Note: the PDK is modified. The flow below ran on IHP SG13G2 with a modified .lib file, in which the cells' delays, pin capacitances and power were randomly rescaled. The results are therefore not those of the original IHP SG13G2. The other PDK files (.lef, .gds, wire RC) are unchanged.

$ cat config.mk
export PLATFORM = ihp-sg13g2
export DESIGN_NAME = imem_fetch_ctrl
export DESIGN_NICKNAME = d
export VERILOG_FILES = /design/src/rtl/imem_fetch_ctrl_pkg.sv /design/src/rtl/imem_fetch_ctrl.sv
export SDC_FILE = /design/constraint.sdc
export NUM_CORES = 1
export LEC_CHECK = 0
export BUFFER_PORTS_ARGS = -buffer_cell sg13g2_buf_2
export CAP_MARGIN = 0
export CORE_UTILIZATION = 43
export DETAILED_ROUTE_END_ITERATION = 16
export LIB_FILES = /design/modified/sg13g2_stdcell_typ_1p20V_25C.lib
export PLACE_DENSITY = 0.7
export SLEW_MARGIN = 0
export SYNTH_ARGS = -nofsm -noshare
export SYNTH_HDL_FRONTEND = slang
export SYNTH_SLANG_ARGS = --single-unit
$ cat constraint.sdc
create_clock -name clk -period 0.8 [get_ports clk]
set_input_delay 0.12 -clock clk [delete_from_list [all_inputs] [get_ports clk]]
set_output_delay 0.12 -clock clk [all_outputs]
set_load 0.03 [all_outputs]
$ cat src/rtl/imem_fetch_ctrl_pkg.sv
// Shared definitions for the instruction fetch controller: default geometry,
// fetch FSM state type and the assembled instruction type.
package imem_fetch_ctrl_pkg;

    localparam int ADR_W_DEF    = 10;
    localparam int RESET_PC_DEF = 0;

    typedef enum logic [0:0] {
        F_HI = 1'b0,
        F_LO = 1'b1
    } fetch_state_t;

    typedef logic [31:0] inst_t;

endpackage

$ cat src/rtl/imem_fetch_ctrl.sv
// Instruction fetch controller: assembles 32-bit instructions from two 16-bit
// halfword reads of an asynchronous-read memory and hands them to decode.
module imem_fetch_ctrl
    import imem_fetch_ctrl_pkg::*;
#(
    parameter int ADR_W    = ADR_W_DEF,
    parameter int RESET_PC = RESET_PC_DEF
) (
    input  logic             clk,
    input  logic             rst,
    output logic [ADR_W-1:0] mem_adr,
    input  logic [15:0]      mem_data,
    output logic [31:0]      inst,
    output logic [ADR_W-1:0] inst_pc,
    output logic             inst_valid,
    input  logic             inst_ready,
    input  logic             redirect,
    input  logic [ADR_W-1:0] redirect_pc,
    output logic [15:0]      fetch_cnt
);

    localparam logic [ADR_W-1:0] EVEN_MASK  = {{(ADR_W-1){1'b1}}, 1'b0};
    localparam logic [ADR_W-1:0] LO_BIT     = {{(ADR_W-1){1'b0}}, 1'b1};
    localparam logic [ADR_W-1:0] PC_STEP    = {{(ADR_W-2){1'b0}}, 2'b10};
    localparam logic [ADR_W-1:0] RESET_PC_A = ADR_W'(RESET_PC);
    localparam logic [ADR_W-1:0] RESET_FPC  = RESET_PC_A & EVEN_MASK;

    fetch_state_t     state_r, state_s;
    logic [ADR_W-1:0] fpc_r, fpc_s;
    logic [15:0]      hi_buf_r, hi_buf_s;
    inst_t            inst_r, inst_s;
    logic [ADR_W-1:0] inst_pc_r, inst_pc_s;
    logic             inst_valid_r, inst_valid_s;
    logic [15:0]      fetch_cnt_r, fetch_cnt_s;
    logic [ADR_W-1:0] mem_adr_s;
    logic             handshake_s;
    logic             slot_free_s;

    assign handshake_s = inst_valid_r & inst_ready;
    assign slot_free_s = ~inst_valid_r | inst_ready;

    // Next-state, halfword address and output-slot logic.
    always_comb begin
        state_s      = state_r;
        fpc_s        = fpc_r;
        hi_buf_s     = hi_buf_r;
        inst_s       = inst_r;
        inst_pc_s    = inst_pc_r;
        inst_valid_s = inst_valid_r & ~handshake_s;
        fetch_cnt_s  = fetch_cnt_r + {15'd0, handshake_s};
        mem_adr_s    = fpc_r;

        case (state_r)
            F_HI: mem_adr_s = fpc_r;
            F_LO: mem_adr_s = fpc_r | LO_BIT;
            default: mem_adr_s = fpc_r;
        endcase

        // A redirect flushes the half-assembled instruction; the handshake still counts.
        if (redirect) begin
            fpc_s        = redirect_pc & EVEN_MASK;
            state_s      = F_HI;
            inst_valid_s = 1'b0;
        end else begin
            case (state_r)
                F_HI: begin
                    hi_buf_s = mem_data;
                    state_s  = F_LO;
                end
                F_LO: begin
                    if (slot_free_s) begin
                        inst_s       = {hi_buf_r, mem_data};
                        inst_pc_s    = fpc_r;
                        inst_valid_s = 1'b1;
                        fpc_s        = fpc_r + PC_STEP;
                        state_s      = F_HI;
                    end else begin
                        state_s = F_LO;
                    end
                end
                default: begin
                    state_s = F_HI;
                end
            endcase
        end
    end

    // State and output registers with synchronous reset.
    always_ff @(posedge clk) begin
        if (rst) begin
            state_r      <= F_HI;
            fpc_r        <= RESET_FPC;
            hi_buf_r     <= 16'd0;
            inst_r       <= 32'd0;
            inst_pc_r    <= '0;
            inst_valid_r <= 1'b0;
            fetch_cnt_r  <= 16'd0;
        end else begin
            state_r      <= state_s;
            fpc_r        <= fpc_s;
            hi_buf_r     <= hi_buf_s;
            inst_r       <= inst_s;
            inst_pc_r    <= inst_pc_s;
            inst_valid_r <= inst_valid_s;
            fetch_cnt_r  <= fetch_cnt_s;
        end
    end

    assign mem_adr    = mem_adr_s;
    assign inst       = inst_r;
    assign inst_pc    = inst_pc_r;
    assign inst_valid = inst_valid_r;
    assign fetch_cnt  = fetch_cnt_r;

endmodule

$ cat ihp-sg13g2_excerpts/config.mk
# Excerpt of ihp-sg13g2/config.mk
# The design's config.mk overrides what is set with ?=.
export DONT_USE_CELLS += \
sg13g2_lgcp_1 \
sg13g2_sighold \
sg13g2_slgcp_1 \
sg13g2_dfrbp_2
export CORE_MARGIN ?= 17.5
export PLACE_DENSITY ?= 0.65
export MIN_ROUTING_LAYER    ?= Metal2
export MAX_ROUTING_LAYER    ?= Metal5
$ cat ihp-sg13g2_excerpts/tech.lef
# Excerpt of ihp-sg13g2/lef/sg13g2_tech.lef
LAYER Metal2
  TYPE ROUTING ;
  DIRECTION VERTICAL ;
  PITCH 0.48 ;
  WIDTH 0.20 ;
END Metal2
LAYER Metal3
  TYPE ROUTING ;
  DIRECTION HORIZONTAL ;
  PITCH 0.42 ;
  WIDTH 0.20 ;
END Metal3
LAYER Metal4
  TYPE ROUTING ;
  DIRECTION VERTICAL ;
  PITCH 0.48 ;
  WIDTH 0.20 ;
END Metal4
LAYER Metal5
  TYPE ROUTING ;
  DIRECTION HORIZONTAL ;
  PITCH 0.42 ;
  WIDTH 0.20 ;
END Metal5
# Excerpt of ihp-sg13g2/lef/sg13g2_stdcell.lef
SITE CoreSite
  CLASS CORE ;
  SIZE 0.48 BY 3.78 ;
END CoreSite
$ cat ihp-sg13g2_excerpts/setRC.tcl
# Excerpt of ihp-sg13g2/setRC.tcl
# Resistance in kohm and capacitance in pF, per um of wire. Final timing uses extracted values instead.
set_layer_rc -layer Metal2 -resistance 2.53519E-03 -capacitance 1.69121E-04
set_layer_rc -layer Metal3 -resistance 1.54329E-03 -capacitance 1.82832E-04
set_layer_rc -layer Metal4 -resistance 6.31424E-04 -capacitance 1.66454E-04
set_layer_rc -layer Metal5 -resistance 6.84051E-04 -capacitance 8.57431E-05
set_wire_rc -signal -resistance 2.07259E-03 -capacitance 1.73072E-04
set_wire_rc -clock -resistance 2.48603E-03 -capacitance 1.44812E-04
$ cat ihp-sg13g2_excerpts/modified/cells.lib
/* modified .lib: these are not the original PDK's values */
/* Excerpt of the modified library that the flow read. It holds, for a selection of cell families,
   the type with the most instances after synthesis (run 1). Some cells of the worst setup path
   after layout (run 1) are included. Delay tables are given for some arcs of that path, cut to the
   rows and columns near its slews and loads. Further tables are examples, with their first few
   index points only. Everything else is left out. */
/* /design/modified/sg13g2_stdcell_typ_1p20V_25C.lib (modified) */
library (sg13g2_stdcell_typ_1p20V_25C) {
  delay_model : table_lookup;
  capacitive_load_unit (1,pf);
  leakage_power_unit : "1pW";
  time_unit : "1ns";
  voltage_unit : "1V";
  nom_voltage : 1.2;
  power_lut_template (POWER_7x7ds1) {
    variable_1 : input_transition_time;
    variable_2 : total_output_net_capacitance;
  }
  lu_table_template (TIMING_DELAY_7x7ds1) {
    variable_1 : input_net_transition;
    variable_2 : total_output_net_capacitance;
  }
  power_lut_template (passive_POWER_7x1ds1) {
    variable_1 : input_transition_time;
  }
  cell (sg13g2_a21oi_1) {
    area : 9.072;
    cell_leakage_power : 58.3833;
    pin (Y) {
      direction : "output";
      function : "!((A1*A2)+B1)";
      timing () {
        related_pin : "A2";
        timing_sense : negative_unate;
        timing_type : combinational;
        cell_fall (TIMING_DELAY_7x7ds1) {
          index_1 ("0.0186, 0.0966, 0.174");
          index_2 ("0.001, 0.0234");
          values ( \
            "0.0402283, 0.127184", \
            "0.0667232, 0.161536", \
            "0.0841394, 0.191289" \
          );
        }
      }
      internal_power () {
        related_pin : "B1";
        rise_power (POWER_7x7ds1) {
          index_1 ("0.0186, 0.0966, 0.174");
          index_2 ("0.001, 0.0234");
          values ( \
            "0.00275597, 0.00330585", \
            "0.00268293, 0.00300001", \
            "0.00287217, 0.00290594" \
          );
        }
      }
    }
    pin (A1) {
      direction : "input";
      capacitance : 0.00229058;
      rise_capacitance : 0.0022693;
      fall_capacitance : 0.00231186;
    }
    pin (A2) {
      direction : "input";
      capacitance : 0.00231761;
      rise_capacitance : 0.00235282;
      fall_capacitance : 0.0022824;
    }
    pin (B1) {
      direction : "input";
      capacitance : 0.0021875;
      rise_capacitance : 0.00224109;
      fall_capacitance : 0.00213392;
    }
  }
  cell (sg13g2_and4_1) {
    area : 14.5152;
    cell_leakage_power : 112.413;
    pin (X) {
      direction : "output";
      function : "(A*B*C*D)";
      timing () {
        related_pin : "D";
        timing_sense : positive_unate;
        timing_type : combinational;
        cell_rise (TIMING_DELAY_7x7ds1) {
          index_1 ("0.0186, 0.0966");
          index_2 ("0.001, 0.0234, 0.039");
          values ( \
            "0.122909, 0.195813, 0.235877", \
            "0.147505, 0.220746, 0.260698" \
          );
        }
      }
    }
    pin (A) {
      direction : "input";
      capacitance : 0.00170623;
      rise_capacitance : 0.00169661;
      fall_capacitance : 0.00171586;
    }
    pin (B) {
      direction : "input";
      capacitance : 0.00179697;
      rise_capacitance : 0.00182179;
      fall_capacitance : 0.00177214;
    }
    pin (C) {
      direction : "input";
      capacitance : 0.00179366;
      rise_capacitance : 0.00182518;
      fall_capacitance : 0.00176214;
    }
    pin (D) {
      direction : "input";
      capacitance : 0.00179939;
      rise_capacitance : 0.00183771;
      fall_capacitance : 0.00176106;
    }
  }
  cell (sg13g2_buf_1) {
    area : 7.2576;
    cell_leakage_power : 44.1268;
    pin (X) {
      direction : "output";
      function : "A";
    }
    pin (A) {
      direction : "input";
      capacitance : 0.00169754;
      rise_capacitance : 0.00171955;
      fall_capacitance : 0.00167554;
    }
  }
  cell (sg13g2_buf_2) {
    area : 9.072;
    pin (X) {
      direction : "output";
      function : "A";
      timing () {
        related_pin : "A";
        timing_sense : positive_unate;
        timing_type : combinational;
        cell_fall (TIMING_DELAY_7x7ds1) {
          index_1 ("0.0186, 0.0966");
          index_2 ("0.001, 0.0468, 0.078");
          values ( \
            "0.0482277, 0.0968287, 0.124588", \
            "0.0768897, 0.126518, 0.154344" \
          );
        }
      }
    }
    pin (A) {
      direction : "input";
      capacitance : 0.00196444;
      rise_capacitance : 0.00199725;
      fall_capacitance : 0.00193164;
    }
  }
  cell (sg13g2_buf_8) {
    area : 23.5872;
    pin (X) {
      direction : "output";
      function : "A";
      timing () {
        related_pin : "A";
        timing_sense : positive_unate;
        timing_type : combinational;
        cell_rise (TIMING_DELAY_7x7ds1) {
          index_1 ("0.0186, 0.0966, 0.174");
          index_2 ("0.001, 0.1872");
          values ( \
            "0.0441376, 0.101682", \
            "0.074006, 0.132479", \
            "0.093438, 0.153462" \
          );
        }
      }
    }
    pin (A) {
      direction : "input";
      capacitance : 0.00642433;
      rise_capacitance : 0.00653164;
      fall_capacitance : 0.00631704;
    }
  }
  cell (sg13g2_dfrbpq_1) {
    area : 48.9888;
    cell_leakage_power : 357.361;
    pin (Q) {
      direction : "output";
      function : "IQ";
    }
    pin (CLK) {
      direction : "input";
      capacitance : 0.00216035;
      rise_capacitance : 0.00231609;
      fall_capacitance : 0.00197865;
      internal_power () {
        rise_power (passive_POWER_7x1ds1) {
          index_1 ("0.0186, 0.0966, 0.174");
          values ( \
            "0.0107154, 0.0103407, 0.0103663" \
          );
        }
      }
    }
    pin (D) {
      direction : "input";
      capacitance : 0.0011073;
      rise_capacitance : 0.00109943;
      fall_capacitance : 0.00111518;
    }
    pin (RESET_B) {
      direction : "input";
      capacitance : 0.00396759;
      rise_capacitance : 0.00397534;
      fall_capacitance : 0.00396114;
    }
    ff (IQ,IQN) {
      clear : "RESET_B'";
      clocked_on : "CLK";
      next_state : "D";
    }
  }
  cell (sg13g2_dfrbpq_2) {
    area : 50.8032;
    pin (Q) {
      direction : "output";
      function : "IQ";
      timing () {
        related_pin : "CLK";
        timing_sense : non_unate;
        timing_type : rising_edge;
        cell_rise (TIMING_DELAY_7x7ds1) {
          index_1 ("0.0186, 0.0966");
          index_2 ("0.001, 0.0468");
          values ( \
            "0.110536, 0.157902", \
            "0.135318, 0.182678" \
          );
        }
      }
    }
    pin (CLK) {
      direction : "input";
      capacitance : 0.00216767;
      rise_capacitance : 0.00232367;
      fall_capacitance : 0.00198565;
    }
    pin (D) {
      direction : "input";
      capacitance : 0.00111016;
      rise_capacitance : 0.0011024;
      fall_capacitance : 0.00111793;
    }
    pin (RESET_B) {
      direction : "input";
      capacitance : 0.00400196;
      rise_capacitance : 0.00401004;
      fall_capacitance : 0.00399523;
    }
    ff (IQ,IQN) {
      clear : "RESET_B'";
      clocked_on : "CLK";
      next_state : "D";
    }
  }
  cell (sg13g2_inv_1) {
    area : 5.4432;
    cell_leakage_power : 50.4026;
    pin (Y) {
      direction : "output";
      function : "!(A)";
      timing () {
        related_pin : "A";
        timing_sense : negative_unate;
        timing_type : combinational;
        cell_rise (TIMING_DELAY_7x7ds1) {
          index_1 ("0.0186, 0.0966, 0.174");
          index_2 ("0.001, 0.0234");
          values ( \
            "0.0189195, 0.0781051", \
            "0.0366467, 0.117189", \
            "0.0455026, 0.148148" \
          );
        }
      }
    }
    pin (A) {
      direction : "input";
      capacitance : 0.00243733;
      rise_capacitance : 0.00248132;
      fall_capacitance : 0.00239335;
    }
  }
  cell (sg13g2_mux2_1) {
    area : 18.144;
    cell_leakage_power : 199.535;
    pin (X) {
      direction : "output";
      function : "(!S*A0)+(S*A1)";
      timing () {
        related_pin : "A0";
        timing_sense : positive_unate;
        timing_type : combinational;
        cell_rise (TIMING_DELAY_7x7ds1) {
          index_1 ("0.0186, 0.0966");
          index_2 ("0.001, 0.0234, 0.039");
          values ( \
            "0.0832059, 0.157582, 0.204333", \
            "0.120608, 0.195335, 0.242187" \
          );
        }
      }
    }
    pin (A0) {
      direction : "input";
      capacitance : 0.00233566;
      rise_capacitance : 0.00237133;
      fall_capacitance : 0.00229999;
    }
    pin (A1) {
      direction : "input";
      capacitance : 0.00242307;
      rise_capacitance : 0.0024586;
      fall_capacitance : 0.00238755;
    }
    pin (S) {
      direction : "input";
      capacitance : 0.00424226;
      rise_capacitance : 0.00428114;
      fall_capacitance : 0.00420339;
    }
  }
  cell (sg13g2_nand2_1) {
    area : 7.2576;
    cell_leakage_power : 38.1854;
    pin (Y) {
      direction : "output";
      function : "!(A*B)";
      internal_power () {
        related_pin : "B";
        rise_power (POWER_7x7ds1) {
          index_1 ("0.0186, 0.0966, 0.174");
          index_2 ("0.001, 0.0234");
          values ( \
            "0.0013427, 0.00144426", \
            "0.0012377, 0.00135056", \
            "0.00131778, 0.00130811" \
          );
        }
      }
    }
    pin (A) {
      direction : "input";
      capacitance : 0.00288593;
      rise_capacitance : 0.00292764;
      fall_capacitance : 0.00284422;
    }
    pin (B) {
      direction : "input";
      capacitance : 0.00297812;
      rise_capacitance : 0.00309603;
      fall_capacitance : 0.0028602;
    }
  }
  cell (sg13g2_nand4_1) {
    area : 10.8864;
    pin (Y) {
      direction : "output";
      function : "!(A*B*C*D)";
      timing () {
        related_pin : "A";
        timing_sense : negative_unate;
        timing_type : combinational;
        cell_fall (TIMING_DELAY_7x7ds1) {
          index_1 ("0.0186, 0.0966");
          index_2 ("0.001, 0.0234");
          values ( \
            "0.0525708, 0.217313", \
            "0.0766211, 0.247941" \
          );
        }
      }
    }
    pin (A) {
      direction : "input";
      capacitance : 0.00287103;
      rise_capacitance : 0.00290247;
      fall_capacitance : 0.00283958;
    }
    pin (B) {
      direction : "input";
      capacitance : 0.00301034;
      rise_capacitance : 0.00310698;
      fall_capacitance : 0.00291369;
    }
    pin (C) {
      direction : "input";
      capacitance : 0.00302907;
      rise_capacitance : 0.00313842;
      fall_capacitance : 0.00291972;
    }
    pin (D) {
      direction : "input";
      capacitance : 0.00299934;
      rise_capacitance : 0.00312127;
      fall_capacitance : 0.00287742;
    }
  }
  cell (sg13g2_nor2_1) {
    area : 7.2576;
    cell_leakage_power : 38.1448;
    pin (Y) {
      direction : "output";
      function : "!(A+B)";
      timing () {
        related_pin : "A";
        timing_sense : negative_unate;
        timing_type : combinational;
        cell_rise (TIMING_DELAY_7x7ds1) {
          index_1 ("0.0186, 0.0966, 0.174");
          index_2 ("0.001, 0.0234, 0.039");
          values ( \
            "0.0381726, 0.157354, 0.239053", \
            "0.0597056, 0.185676, 0.26765", \
            "0.0714059, 0.210388, 0.293408" \
          );
        }
      }
    }
    pin (A) {
      direction : "input";
      capacitance : 0.00209807;
      rise_capacitance : 0.0020784;
      fall_capacitance : 0.00211773;
    }
    pin (B) {
      direction : "input";
      capacitance : 0.00201415;
      rise_capacitance : 0.00206501;
      fall_capacitance : 0.00196328;
    }
  }
  cell (sg13g2_o21ai_1) {
    area : 9.072;
    cell_leakage_power : 54.4552;
    pin (Y) {
      direction : "output";
      function : "!((A1+A2)*B1)";
      timing () {
        related_pin : "A1";
        timing_sense : negative_unate;
        timing_type : combinational;
        cell_rise (TIMING_DELAY_7x7ds1) {
          index_1 ("0.0186, 0.0966");
          index_2 ("0.001, 0.0234");
          values ( \
            "0.0688467, 0.230336", \
            "0.0982087, 0.263713" \
          );
        }
      }
    }
    pin (A1) {
      direction : "input";
      capacitance : 0.00286582;
      rise_capacitance : 0.00294455;
      fall_capacitance : 0.00278708;
    }
    pin (A2) {
      direction : "input";
      capacitance : 0.00283951;
      rise_capacitance : 0.00299841;
      fall_capacitance : 0.00268061;
    }
    pin (B1) {
      direction : "input";
      capacitance : 0.00272819;
      rise_capacitance : 0.00280468;
      fall_capacitance : 0.00265169;
    }
  }
  cell (sg13g2_or3_1) {
    area : 12.7008;
    cell_leakage_power : 86.5653;
    pin (X) {
      direction : "output";
      function : "(A+B+C)";
      timing () {
        related_pin : "A";
        timing_sense : positive_unate;
        timing_type : combinational;
        cell_rise (TIMING_DELAY_7x7ds1) {
          index_1 ("0.0186, 0.0966, 0.174");
          index_2 ("0.001, 0.0234");
          values ( \
            "0.0406705, 0.0832841", \
            "0.0664285, 0.109291", \
            "0.0839406, 0.127491" \
          );
        }
      }
    }
    pin (A) {
      direction : "input";
      capacitance : 0.00173813;
      rise_capacitance : 0.00174522;
      fall_capacitance : 0.00173105;
    }
    pin (B) {
      direction : "input";
      capacitance : 0.00169351;
      rise_capacitance : 0.00171813;
      fall_capacitance : 0.00166889;
    }
    pin (C) {
      direction : "input";
      capacitance : 0.00161006;
      rise_capacitance : 0.00167459;
      fall_capacitance : 0.00154554;
    }
  }
  cell (sg13g2_tiehi) {
    area : 7.2576;
    cell_leakage_power : 23.2264;
    pin (L_HI) {
      direction : "output";
      function : "1";
    }
  }
  cell (sg13g2_xnor2_1) {
    area : 14.5152;
    cell_leakage_power : 132.442;
    pin (Y) {
      direction : "output";
      function : "!(A^B)";
      timing () {
        related_pin : "A";
        timing_sense : non_unate;
        timing_type : combinational;
        cell_rise (TIMING_DELAY_7x7ds1) {
          index_1 ("0.0186, 0.0966");
          index_2 ("0.001, 0.0234");
          values ( \
            "0.0342695, 0.117441", \
            "0.0516208, 0.137707" \
          );
        }
      }
    }
    pin (A) {
      direction : "input";
      capacitance : 0.00522826;
      rise_capacitance : 0.00525913;
      fall_capacitance : 0.0051974;
    }
    pin (B) {
      direction : "input";
      capacitance : 0.00473213;
      rise_capacitance : 0.00475194;
      fall_capacitance : 0.00471232;
    }
  }
}
# results with the modified .lib
=== The excerpt's cells in the synthesized netlist (run 1) ===
{| class="wikitable"
|+ Cells by type
! library cell !! number !! area of all instances (um^2)
|-
| nand2_1 || 122 || 885.4
|-
| dfrbpq_1 || 84 || 4115.1
|-
| a21oi_1 || 74 || 671.3
|-
| buf_1 || 20 || 145.2
|-
| o21ai_1 || 14 || 127.0
|-
| nor2_1 || 12 || 87.1
|-
| xnor2_1 || 9 || 130.6
|-
| nand4_1 || 9 || 98.0
|-
| or3_1 || 6 || 76.2
|-
| buf_2 || 6 || 54.4
|-
| inv_1 || 6 || 32.7
|-
| and4_1 || 2 || 29.0
|-
| buf_8 || 1 || 23.6
|-
| mux2_1 || 1 || 18.1
|-
| tiehi || 1 || 7.3
|-
| types not in the excerpt (10) || 34 || 366.5
|-
| total || 401 || 6867.5
|}

=== Worst setup path after layout (run 1), arc by arc ===
Loads are pin plus wire capacitance. Wire resistance can move a delay away from a plain table lookup.

* Kind: register -> register
* Launch clock arrival: 0.2293 ns

{| class="wikitable"
|+ Arcs
! library cell !! arc !! edges !! input wire delay (ns) !! input slew (ns) !! fanout !! output load (pF) !! cell delay (ns)
|-
| dfrbpq_2 || CLK -> Q || rise -> rise || 0.0000 || 0.0246 || 2 || 0.0135 || 0.1253
|-
| buf_8 || A -> X || rise -> rise || 0.0002 || 0.0270 || 6 || 0.0305 || 0.0564
|-
| and4_1 || D -> X || rise -> rise || 0.0002 || 0.0222 || 1 || 0.0060 || 0.1403
|-
| nand4_1 || A -> Y || rise -> fall || 0.0001 || 0.0429 || 1 || 0.0029 || 0.0745
|-
| buf_2 || A -> X || fall -> fall || 0.0000 || 0.0679 || 7 || 0.0250 || 0.0919
|-
| o21ai_1 || A1 -> Y || fall -> rise || 0.0003 || 0.0402 || 1 || 0.0072 || 0.1218
|-
| a21oi_1 || A2 -> Y || rise -> fall || 0.0001 || 0.1102 || 1 || 0.0034 || 0.0800
|}

* Data arrival time: 0.9205 ns
* Data required time: 0.9474 ns
* Slack: 0.0270 ns

# results with the modified .lib
==> metrics.txt, run 1 <==
result of the run=finished with violations; violations in the final reports=fanout limit; area occupied by registers=0.00412 mm²; area inside the core boundary=0.0157 mm²; Compound-Gate Fraction of Synth Area=11.6%; actual slew at the worst max-slew pin=185 ps; vias after detailed routing=3242; leakage component of the power=193 nW; number of buffers inserted for hold repair after clock tree synthesis=0; number of nets in the finished design=668; number of antenna violations at the first check in global routing=0; Design Power=8.90 mW; register bit count reported by yosys=84; DR WL/cell=20.8 µm; floorplan die area=0.0260 mm²; width of the chip=161 µm; first-iteration detailed-routing DRC count=152; final non-filler cell total=651; Final Max Slew Viols=0; sinks on the clock net=84; combined global-route utilization of all metal layers=7.04%; detailed placement HPWL=10.7 mm; PwrDens=970 mW/mm²; clk root buf=sg13g2_buf_4; worst skew pair latency=230 ps; fraction of final layout cells with drive strength greater than 1=21.2%; share of the clock period used by the worst path=96.6%; count of boundary I/O pins=99; wire length of the first global-routing pass=20.7 mm; fin crit period=773 ps; area added between synthesis and finish=33.6%; Routed Metal4 length=133 µm; antenna cells=0; type of destination of the critical path=register; cell area after layout=0.00917 mm²; post-synthesis area per instance=17.1 µm²; vias in the first global route=3349; Total Routed Length=13.5 mm; count of distinct cell types in the synthesized netlist=25; Layout fillers=888; Worst-path clk slew=30 ps; kind of critical path=reg -> reg; remaining antenna violation count after routing=0; crit start category=register; total placed cells including tap cells=614; fmax=1.29 GHz; largest net degree at the start of global routing=17; H-tree depth=4; number of placement rows=33; worst voltage drop across the vdd grid=0.0292 V; area of the multi-input gates=0.00249 mm²; pins over their fanout limit=1; Data arrival, critical path=920 ps; largest family of logic cells by synthesized area=simple AND/OR/NAND/NOR gates; number of hold-slack violations in the final timing report=0; share of synthesized area spent on multiplexers=0.264%; synthesized instance count=401; Max-Slew Margin vs Limit=92.6%; number of buffers added by the clock tree synthesis step=17; Post-Syn Area=0.00687 mm²; placement-stage cell area=0.00860 mm²; Metal3 wire length=5.37 mm; highest fanout seen on the critical path=7; number of search-and-repair iterations in the first detailed-routing pass=4; sum of routed wire segments on Metal2=8.04 mm; reported max-cap violation count=0; last weighted congestion value of the routability-driven placer=0.488; TritonCTS clock tree=built; Clock Skew=4.37 ps; die height=161 µm; data required time at the worst endpoint=950 ps; final design utilization=58.5%; starting utilization of the core area=43.8%; Well-Tap Cells=0; highest routing layer actually used=Metal4; xor/xnor share of the synthesized area=3.59%; Simple-Gate Fraction of Synth Area=20.7%; GRT Residual Overflow=0; Remaining DRCs=0; final setup fails=0; per-cell via count in the routed design=4.98; number of buffers inserted by port buffering=96; number of buffers on the longest clock path=2; post-synthesis sequential area ratio=59.9%; worst hold slack=26.5 ps; synthesis warning total=1; Min-Delay Path Class=in -> reg
## cells by family after synthesis
kind of cell    count (synthesis)
simple gates                  176
compound gates                 88
xor+xnor                       17
mux                             1
other cells                     2
buf+inv                        33
flops                          84
## path summary, 6_finish.rpt
kind,from,endpoint,slack (ps),cells past startpoint
setup / recovery,fetch_cnt[5],fetch_cnt[11],30,6
hold / removal,mem_data[11],hi_buf_r[11],30,3
setup reg to reg,fetch_cnt[5],fetch_cnt[11],30,6
hold reg to reg,inst[29],inst[29],200,2
## flip-flops by register name, summed over array words and instances (netlist names)
register and cells:
fetch_cnt 16, hi_buf_r 16, inst 32, fpc_r 9
state_r 1, inst_valid 1, inst_pc 9
## cells in the mapped netlist
master           instances  share of area (%)
sg13g2_nand2_1         122                 13
sg13g2_dfrbpq_1         84                 60
sg13g2_a21oi_1          74                9.8
sg13g2_buf_1            20                2.1
sg13g2_o21ai_1          14                1.8
sg13g2_nor2_1           12                1.3
sg13g2_nand4_1           9                1.4
sg13g2_xnor2_1           9                1.9
sg13g2_nand3_1           8                1.1
sg13g2_xor2_1            8                1.7
sg13g2_buf_2             6               0.79
sg13g2_inv_1             6               0.48
sg13g2_or3_1             6                1.1
sg13g2_nor3_1            5               0.66
sg13g2_nor4_1            5               0.79
sg13g2_and2_1            2               0.26
sg13g2_and4_1            2               0.42
sg13g2_nor2b_1           2               0.26
sg13g2_buf_8             1               0.34
sg13g2_mux2_1            1               0.26
sg13g2_nand2b_1          1               0.13
sg13g2_nor3_2            1               0.24
sg13g2_or2_1             1               0.13
sg13g2_tiehi             1               0.11
sg13g2_tielo             1               0.11
## routing by layer
metal   up-vias  GRT usage (%)
Metal5        -              0
Metal4        0              0
Metal3       27           10.0
Metal2     1404           19.2
Metal1     1811              -
## power breakdown
part           internal, mW  total (mW)  switching, mW
registers              5.67        5.71         0.0453
clock network          1.74        2.70          0.957
logic                 0.181       0.490          0.309
total                  7.59        8.90           1.31
## worst max-delay path, stage by stage (launching register included)
cell and delay, ps:
sg13g2_dfrbpq_2 130, sg13g2_buf_8 60, sg13g2_and4_1 140, sg13g2_nand4_1 70, sg13g2_buf_2 90, sg13g2_o21ai_1 120
sg13g2_a21oi_1 80
## cell usage in the layout (no fill, tap or decap), types with 2 or more instances in the layout
master | synthesis | final
sg13g2_dfrbpq_2 | 0 | 4
sg13g2_nand3_1 | 8 | 8
sg13g2_nor4_1 | 5 | 4
sg13g2_xnor2_1 | 9 | 9
sg13g2_nand2_1 | 122 | 122
sg13g2_buf_2 | 6 | 111
sg13g2_dfrbpq_1 | 84 | 80
sg13g2_nor3_1 | 5 | 5
sg13g2_xor2_1 | 8 | 8
sg13g2_and2_1 | 2 | 2
sg13g2_tiehi | 1 | 84
sg13g2_nor2_1 | 12 | 12
sg13g2_inv_1 | 6 | 18
sg13g2_a21oi_1 | 74 | 74
sg13g2_or3_1 | 6 | 6
sg13g2_buf_8 | 1 | 19
sg13g2_buf_1 | 20 | 51
sg13g2_nor2b_1 | 2 | 2
sg13g2_nand4_1 | 9 | 9
sg13g2_o21ai_1 | 14 | 14
## stage by stage
| step | setup slack [ps] | TNS, ps |
|---|---|---|
| final | 26.9 | 0 |
| after global routing | -3.60 | -3.60 |
| after CTS | 3.07 | 0 |
| after detailed placement | -13.7 | -27.2 |
| after global placement | 9.10 | 0 |
| after floorplan | -12.1 | -35.9 |
## layout make-up
class,instances,share of cell area (%)
flip-flops and latches,84,44.9
tie cells,85,6.73
clock inverters,12,0.712
multi-input cells,282,27.2
inverters,6,0.356
repair buffers,162,15.5
clock buffers,20,4.51
## repair_timing
item	4_1_cts	5_1_grt
endpoints found under the setup margin	1	7
setup buffers	0	5
pin swaps	0	10
gates resized for setup	2	11
gates cloned	0	0
Note: power is estimated with default switching activity, not from simulation.
==> inputs of run 2 (changes only) <==
--- a/config.mk
+++ b/config.mk
@@ -7,6 +7,7 @@
 export LEC_CHECK = 0
 export BUFFER_PORTS_ARGS = -buffer_cell sg13g2_buf_2
 export CAP_MARGIN = 0
+export CORE_MARGIN = 20
 export CORE_UTILIZATION = 43
 export DETAILED_ROUTE_END_ITERATION = 16
 export LIB_FILES = /design/modified/sg13g2_stdcell_typ_1p20V_25C.lib
# results with the modified .lib
==> metrics.txt, run 2 (synthesized netlist as in run 1, its figures left out) <==
area inside the core boundary=0.0152 mm² (was 0.0157 mm²); result of the run=finished with violations (unchanged); count of boundary I/O pins=99 (unchanged); fraction of final layout cells with drive strength greater than 1=21.3% (was 21.2%); violations in the final reports=fanout limit (unchanged); Final Max Slew Viols=0 (unchanged); first-iteration detailed-routing DRC count=118 (was 152); starting utilization of the core area=45.1% (was 43.8%); number of hold-slack violations in the final timing report=0 (unchanged); leakage component of the power=181 nW (was 193 nW); number of search-and-repair iterations in the first detailed-routing pass=4 (unchanged); slowest stage delay, CP=180 ps (was 140 ps); highest fanout seen on the critical path=7 (unchanged); Max stage delay cell, worst path=sg13g2_and4_2 (was sg13g2_and4_1); per-cell via count in the routed design=4.94 (was 4.98); number of antenna violations at the first check in global routing=0 (unchanged); clk root buf=sg13g2_buf_4 (unchanged); reported max-cap violation count=0 (unchanged); DR WL/cell=21.1 µm (was 20.8 µm); switching part of the total power=14.5% (was 14.7%); actual slew at the worst max-slew pin=198 ps (was 185 ps); H-tree depth=4 (unchanged); fin crit period=747 ps (was 773 ps); combined global-route utilization of all metal layers=6.80% (was 7.04%); number of buffers added by the clock tree synthesis step=17 (unchanged); area added between synthesis and finish=33.2% (was 33.6%); share of the clock period used by the worst path=93.4% (was 96.6%); sinks on the clock net=84 (unchanged); Clock Power Share=30.1% (was 30.3%); Clock Skew=2.41 ps (was 4.37 ps); Design Power=8.88 mW (was 8.90 mW); floorplan die area=0.0277 mm² (was 0.0260 mm²); PwrDens=972 mW/mm² (was 970 mW/mm²); vias in the first global route=3377 (was 3349); Remaining DRCs=0 (unchanged); worst voltage drop across the vdd grid=0.0322 V (was 0.0292 V); kind of critical path=reg -> reg (unchanged); vias after detailed routing=3224 (was 3242); crit start category=register (unchanged); worst hold slack=28.9 ps (was 26.5 ps); commonest cells after routing, fill and taps aside=122 x sg13g2_nand2_1, 115 x sg13g2_buf_2, 84 x sg13g2_tiehi (was 122 x sg13g2_nand2_1, 111 x sg13g2_buf_2, 84 x sg13g2_tiehi); Max-Slew Margin vs Limit=92.1% (was 92.6%); pins over their fanout limit=1 (unchanged); TritonCTS clock tree=built (unchanged); number of placement rows=32 (was 33); GRT Residual Overflow=0 (unchanged); Total Routed Length=13.8 mm (was 13.5 mm); Worst-path clk slew=20 ps (was 30 ps); data required time at the worst endpoint=950 ps (about the same); part of the total power dissipated in sequential elements=64.3% (was 64.2%); number of buffers inserted by port buffering=96 (unchanged); Well-Tap Cells=0 (unchanged); max reg flops=32 (unchanged); series of cell instances along the critical path=and4_2 > nand4_1 > buf_2 > buf_1 > xnor2_1 > nor2_1 (was buf_8 > and4_1 > nand4_1 > buf_2 > o21ai_1 > a21oi_1); detailed placement HPWL=11.1 mm (was 10.7 mm); width of the chip=166 µm (was 161 µm); setup repair after global routing missed its margin=true; remaining antenna violation count after routing=0 (unchanged); Data arrival, critical path=890 ps (was 920 ps); number of nets in the finished design=670 (was 668); antenna cells=0 (unchanged); fmax=1.34 GHz (was 1.29 GHz); Min-Delay Path Class=in -> reg (unchanged); last weighted congestion value of the routability-driven placer=0.528 (was 0.488); number of buffers on the longest clock path=2 (unchanged); wire length of the first global-routing pass=21.7 mm (was 20.7 mm); final setup fails=0 (unchanged); type of destination of the critical path=register (unchanged); largest net degree at the start of global routing=17 (unchanged); fraction of power consumed by combinational cells=5.6% (was 5.5%); die height=166 µm (was 161 µm); Pint=7.59 mW (about the same); most common cell after layout, fill and taps aside=sg13g2_nand2_1 (unchanged); switching power=1.29 mW (was 1.31 mW); number of buffers inserted for hold repair after clock tree synthesis=0 (unchanged); worst skew pair latency=230 ps (about the same)
## run 2: what timing repair did
item	in CTS	in global routing
endpoints found under the setup margin	0	29
setup buffers	0	8
resized for setup	0	6
## run 2: final timing paths
| check | from | slack (ps) | cells after the start | end |
|---|---|---|---|---|
| worst max-delay path | fetch_cnt[0] | 50 | 6 | fetch_cnt[9] |
| worst min-delay path | rst | 30 | 2 | fetch_cnt[14] |
| worst max register to register | fetch_cnt[0] | 50 | 6 | fetch_cnt[9] |
| worst min register to register | hi_buf_r[9] | 200 | 2 | inst[25] |
## run 2: worst max-delay path, delay by kind of cell (launching register included)
kind | cells | cell delay (ps)
simple gates | 3 | 340
buf+inv | 2 | 160
flops | 1 | 120
xor+xnor | 1 | 50
## run 2: routing by layer
metal   track usage [%]  routed length (µm)  up-vias  part of all wire (%)
Metal5                0                   0        -                     0
Metal4                0                 102        0                  0.74
Metal3             9.94                5520       21                    40
Metal2             18.3                8180     1394                    59
Metal1                -                   -     1809                     -
## run 2: per-stage QoR
| step | area [µm²] | std cells | setup WS, ps | utilization (%) | setup TNS, ps |
|---|---|---|---|---|---|
| final | 9140 | 653 | 53.0 | 60.1 | 0 |
| after global routing | 9140 | 653 | -12.1 | 60.1 | -15.4 |
| after CTS | 9070 | 645 | 21.6 | 59.6 | 0 |
| after detailed placement | 8590 | 613 | -32.9 | 56.5 | -209 |
| after global placement | 8590 | 613 | -9.30 | 56.5 | -47.5 |
| after floorplan | 7490 | 484 | -12.1 | - | -35.9 |
## run 2: area by class of cell
class	count	area, µm²
multi-input cells	282	2490
flip-flops and latches	84	4120
clock inverters	12	65.3
tie cells	85	617
clock buffers	20	414
repair buffers	164	1400
fillers	862	6070
inverters	6	32.7
## run 2: power by group through the flow
stage                     clock network (mW)  logic [mW]  registers (mW)
after floorplan                            0       0.198            5.82
after global placement                     0       0.481            5.75
after detailed placement                   0       0.489            5.76
after CTS                               2.75       0.491            5.71
after global routing                    2.92       0.554            5.72
final                                   2.68       0.495            5.71
==> inputs of run 3 (changes only) <==
--- a/config.mk
+++ b/config.mk
@@ -8,10 +8,11 @@
 export BUFFER_PORTS_ARGS = -buffer_cell sg13g2_buf_2
 export CAP_MARGIN = 0
 export CORE_MARGIN = 20
-export CORE_UTILIZATION = 43
+export CORE_UTILIZATION = 58
 export DETAILED_ROUTE_END_ITERATION = 16
+export GPL_TIMING_DRIVEN = 0
 export LIB_FILES = /design/modified/sg13g2_stdcell_typ_1p20V_25C.lib
-export PLACE_DENSITY = 0.7
+export PLACE_DENSITY = 0.87
 export SLEW_MARGIN = 0
 export SYNTH_ARGS = -nofsm -noshare
 export SYNTH_HDL_FRONTEND = slang
==> constraint.sdc (replaced) <==
create_clock -name clk -period 0.9 [get_ports clk]
set_input_delay 0.135 -clock clk [delete_from_list [all_inputs] [get_ports clk]]
set_output_delay 0.135 -clock clk [all_outputs]
set_load 0.03 [all_outputs]
# results with the modified .lib
==> metrics.txt, run 3 (synthesized netlist as in run 1, its figures left out) <==
clk root buf=sg13g2_buf_4 (unchanged); first-iteration detailed-routing DRC count=187 (was 118); H-tree depth=4 (unchanged); highest fanout seen on the critical path=7 (unchanged); Clock Skew=7.08 ps (was 2.41 ps); Design Power=7.88 mW (was 8.88 mW); area inside the core boundary=0.0115 mm² (was 0.0152 mm²); fin crit period=846 ps (was 747 ps); final non-filler cell total=639 (was 653); data required time at the worst endpoint=1040 ps (was 950 ps); last weighted congestion value of the routability-driven placer=0.526 (was 0.528); number of search-and-repair iterations in the first detailed-routing pass=4 (unchanged); commonest cells after routing, fill and taps aside=121 x sg13g2_nand2_1, 110 x sg13g2_buf_2, 84 x sg13g2_tiehi (was 122 x sg13g2_nand2_1, 115 x sg13g2_buf_2, 84 x sg13g2_tiehi); width of the chip=149 µm (was 166 µm); series of cell instances along the critical path=and4_1 > buf_8 > nand4_1 > buf_2 > buf_1 > or3_1 > a21oi_1 (was and4_2 > nand4_1 > buf_2 > buf_1 > xnor2_1 > nor2_1); slowest stage delay, CP=170 ps (was 180 ps); number of placement rows=28 (was 32); most common cell after layout, fill and taps aside=sg13g2_nand2_1 (unchanged); per-cell via count in the routed design=5.40 (was 4.94); detailed placement HPWL=11.3 mm (was 11.1 mm); number of buffers inserted for hold repair after clock tree synthesis=0 (unchanged); Max stage delay cell, worst path=sg13g2_and4_1 (was sg13g2_and4_2); Final Max Slew Viols=0 (unchanged); Worst-path clk slew=20 ps (about the same); reported max-cap violation count=0 (unchanged); GRT Residual Overflow=0 (unchanged); antenna cells=0 (unchanged); TritonCTS clock tree=built (unchanged); count of boundary I/O pins=99 (unchanged); Min-Delay Path Class=in -> reg (unchanged); largest net degree at the start of global routing=17 (unchanged); worst hold slack=48.6 ps (was 28.9 ps); floorplan die area=0.0221 mm² (was 0.0277 mm²); actual slew at the worst max-slew pin=185 ps (was 198 ps); number of buffers inserted by port buffering=95 (was 96); number of hold-slack violations in the final timing report=0 (unchanged); Max-Slew Margin vs Limit=92.6% (was 92.1%); wire length of the first global-routing pass=22.3 mm (was 21.7 mm); combined global-route utilization of all metal layers=8.97% (was 6.80%); remaining antenna violation count after routing=0 (unchanged); final setup fails=0 (unchanged); number of nets in the finished design=659 (was 670); number of buffers added by the clock tree synthesis step=17 (unchanged); kind of critical path=reg -> reg (unchanged); leakage component of the power=96.2 nW (was 181 nW); worst voltage drop across the vdd grid=0.00999 V (was 0.0322 V); placement-stage cell area=0.00849 mm² (was 0.00859 mm²); Total Routed Length=14.5 mm (was 13.8 mm); total placed cells including tap cells=601 (was 613); Remaining DRCs=0 (unchanged); violations in the final reports=fanout limit (unchanged); cell area after layout=0.00907 mm² (was 0.00914 mm²); DR WL/cell=22.7 µm (was 21.1 µm); crit start category=register (unchanged); max reg flops=32 (unchanged); type of destination of the critical path=register (unchanged); sinks on the clock net=84 (unchanged); Well-Tap Cells=0 (unchanged); number of buffers on the longest clock path=2 (unchanged); pins over their fanout limit=1 (unchanged); result of the run=finished with violations (unchanged); PwrDens=869 mW/mm² (was 972 mW/mm²); share of the clock period used by the worst path=94.1% (was 93.4%); Data arrival, critical path=990 ps (was 890 ps); vias after detailed routing=3451 (was 3224); vias in the first global route=3496 (was 3377); area added between synthesis and finish=32.1% (was 33.2%); fraction of final layout cells with drive strength greater than 1=21.4% (was 21.3%); Layout fillers=484 (was 862); die height=149 µm (was 166 µm); worst skew pair latency=230 ps (about the same); fmax=1.18 GHz (was 1.34 GHz); number of antenna violations at the first check in global routing=0 (unchanged); starting utilization of the core area=59.8% (was 45.1%)
run 3: what timing repair did:
item	CTS	global route
endpoints found under the setup margin	43	44
resized for setup	6	11
pin swaps	2	2
setup buffers	5	6
run 3: report_power, final:
part	switching [mW]	internal, mW
combinational	0.283	0.163
sequential	0.0523	5.04
clock	0.844	1.50
total	1.18	6.71
run 3: final timing paths:
kind	depth (start not counted)	from	slack, ps	endpoint
worst max-delay path	7	inst_valid	50	fetch_cnt[10]
worst min-delay path	3	mem_data[15]	50	hi_buf_r[15]
worst max register to register	7	inst_valid	50	fetch_cnt[10]
worst min register to register	2	inst[25]	210	inst[25]
run 3: area by class of cell:
type | count | area [µm²] | area share [%]
Timing Repair Buffer | 128 | 1130 | 12.5
Tie cell | 85 | 617 | 6.80
Multi-Input combinational cell | 282 | 2500 | 27.6
Clock inverter | 12 | 65.3 | 0.720
Clock buffer | 17 | 392 | 4.32
Sequential cell | 84 | 4120 | 45.4
Inverter | 6 | 34.5 | 0.380
Buffer | 25 | 209 | 2.30
run 3: routing by layer:
layer   routed length, µm  up-vias  GRT usage (%)  share of wire (%)
Metal1                  -     1790              -                  -
Metal4                514        0              0                3.5
Metal2               8230     1564           24.2                 57
Metal5                  0        -              0                  0
Metal3               5780       97           13.1                 40
run 3: through the flow:
step	utilization (%)	TNS (ps)	setup WS, ps
2_1_floorplan	-	0	18.9
3_3_place_gp	72.6	-327	-60.7
3_5_place_dp	74.0	-4570	-174
4_1_cts	78.3	0	4.89
5_1_grt	79.0	-9.26	-9.26
6_report	79.0	0	53.5
run 3: critical path, delay by kind of cell, from the launching register on:
kind,cells,cell delay (ps)
compound gates,1,60
simple gates,3,330
buf+inv,3,220
flops,1,160
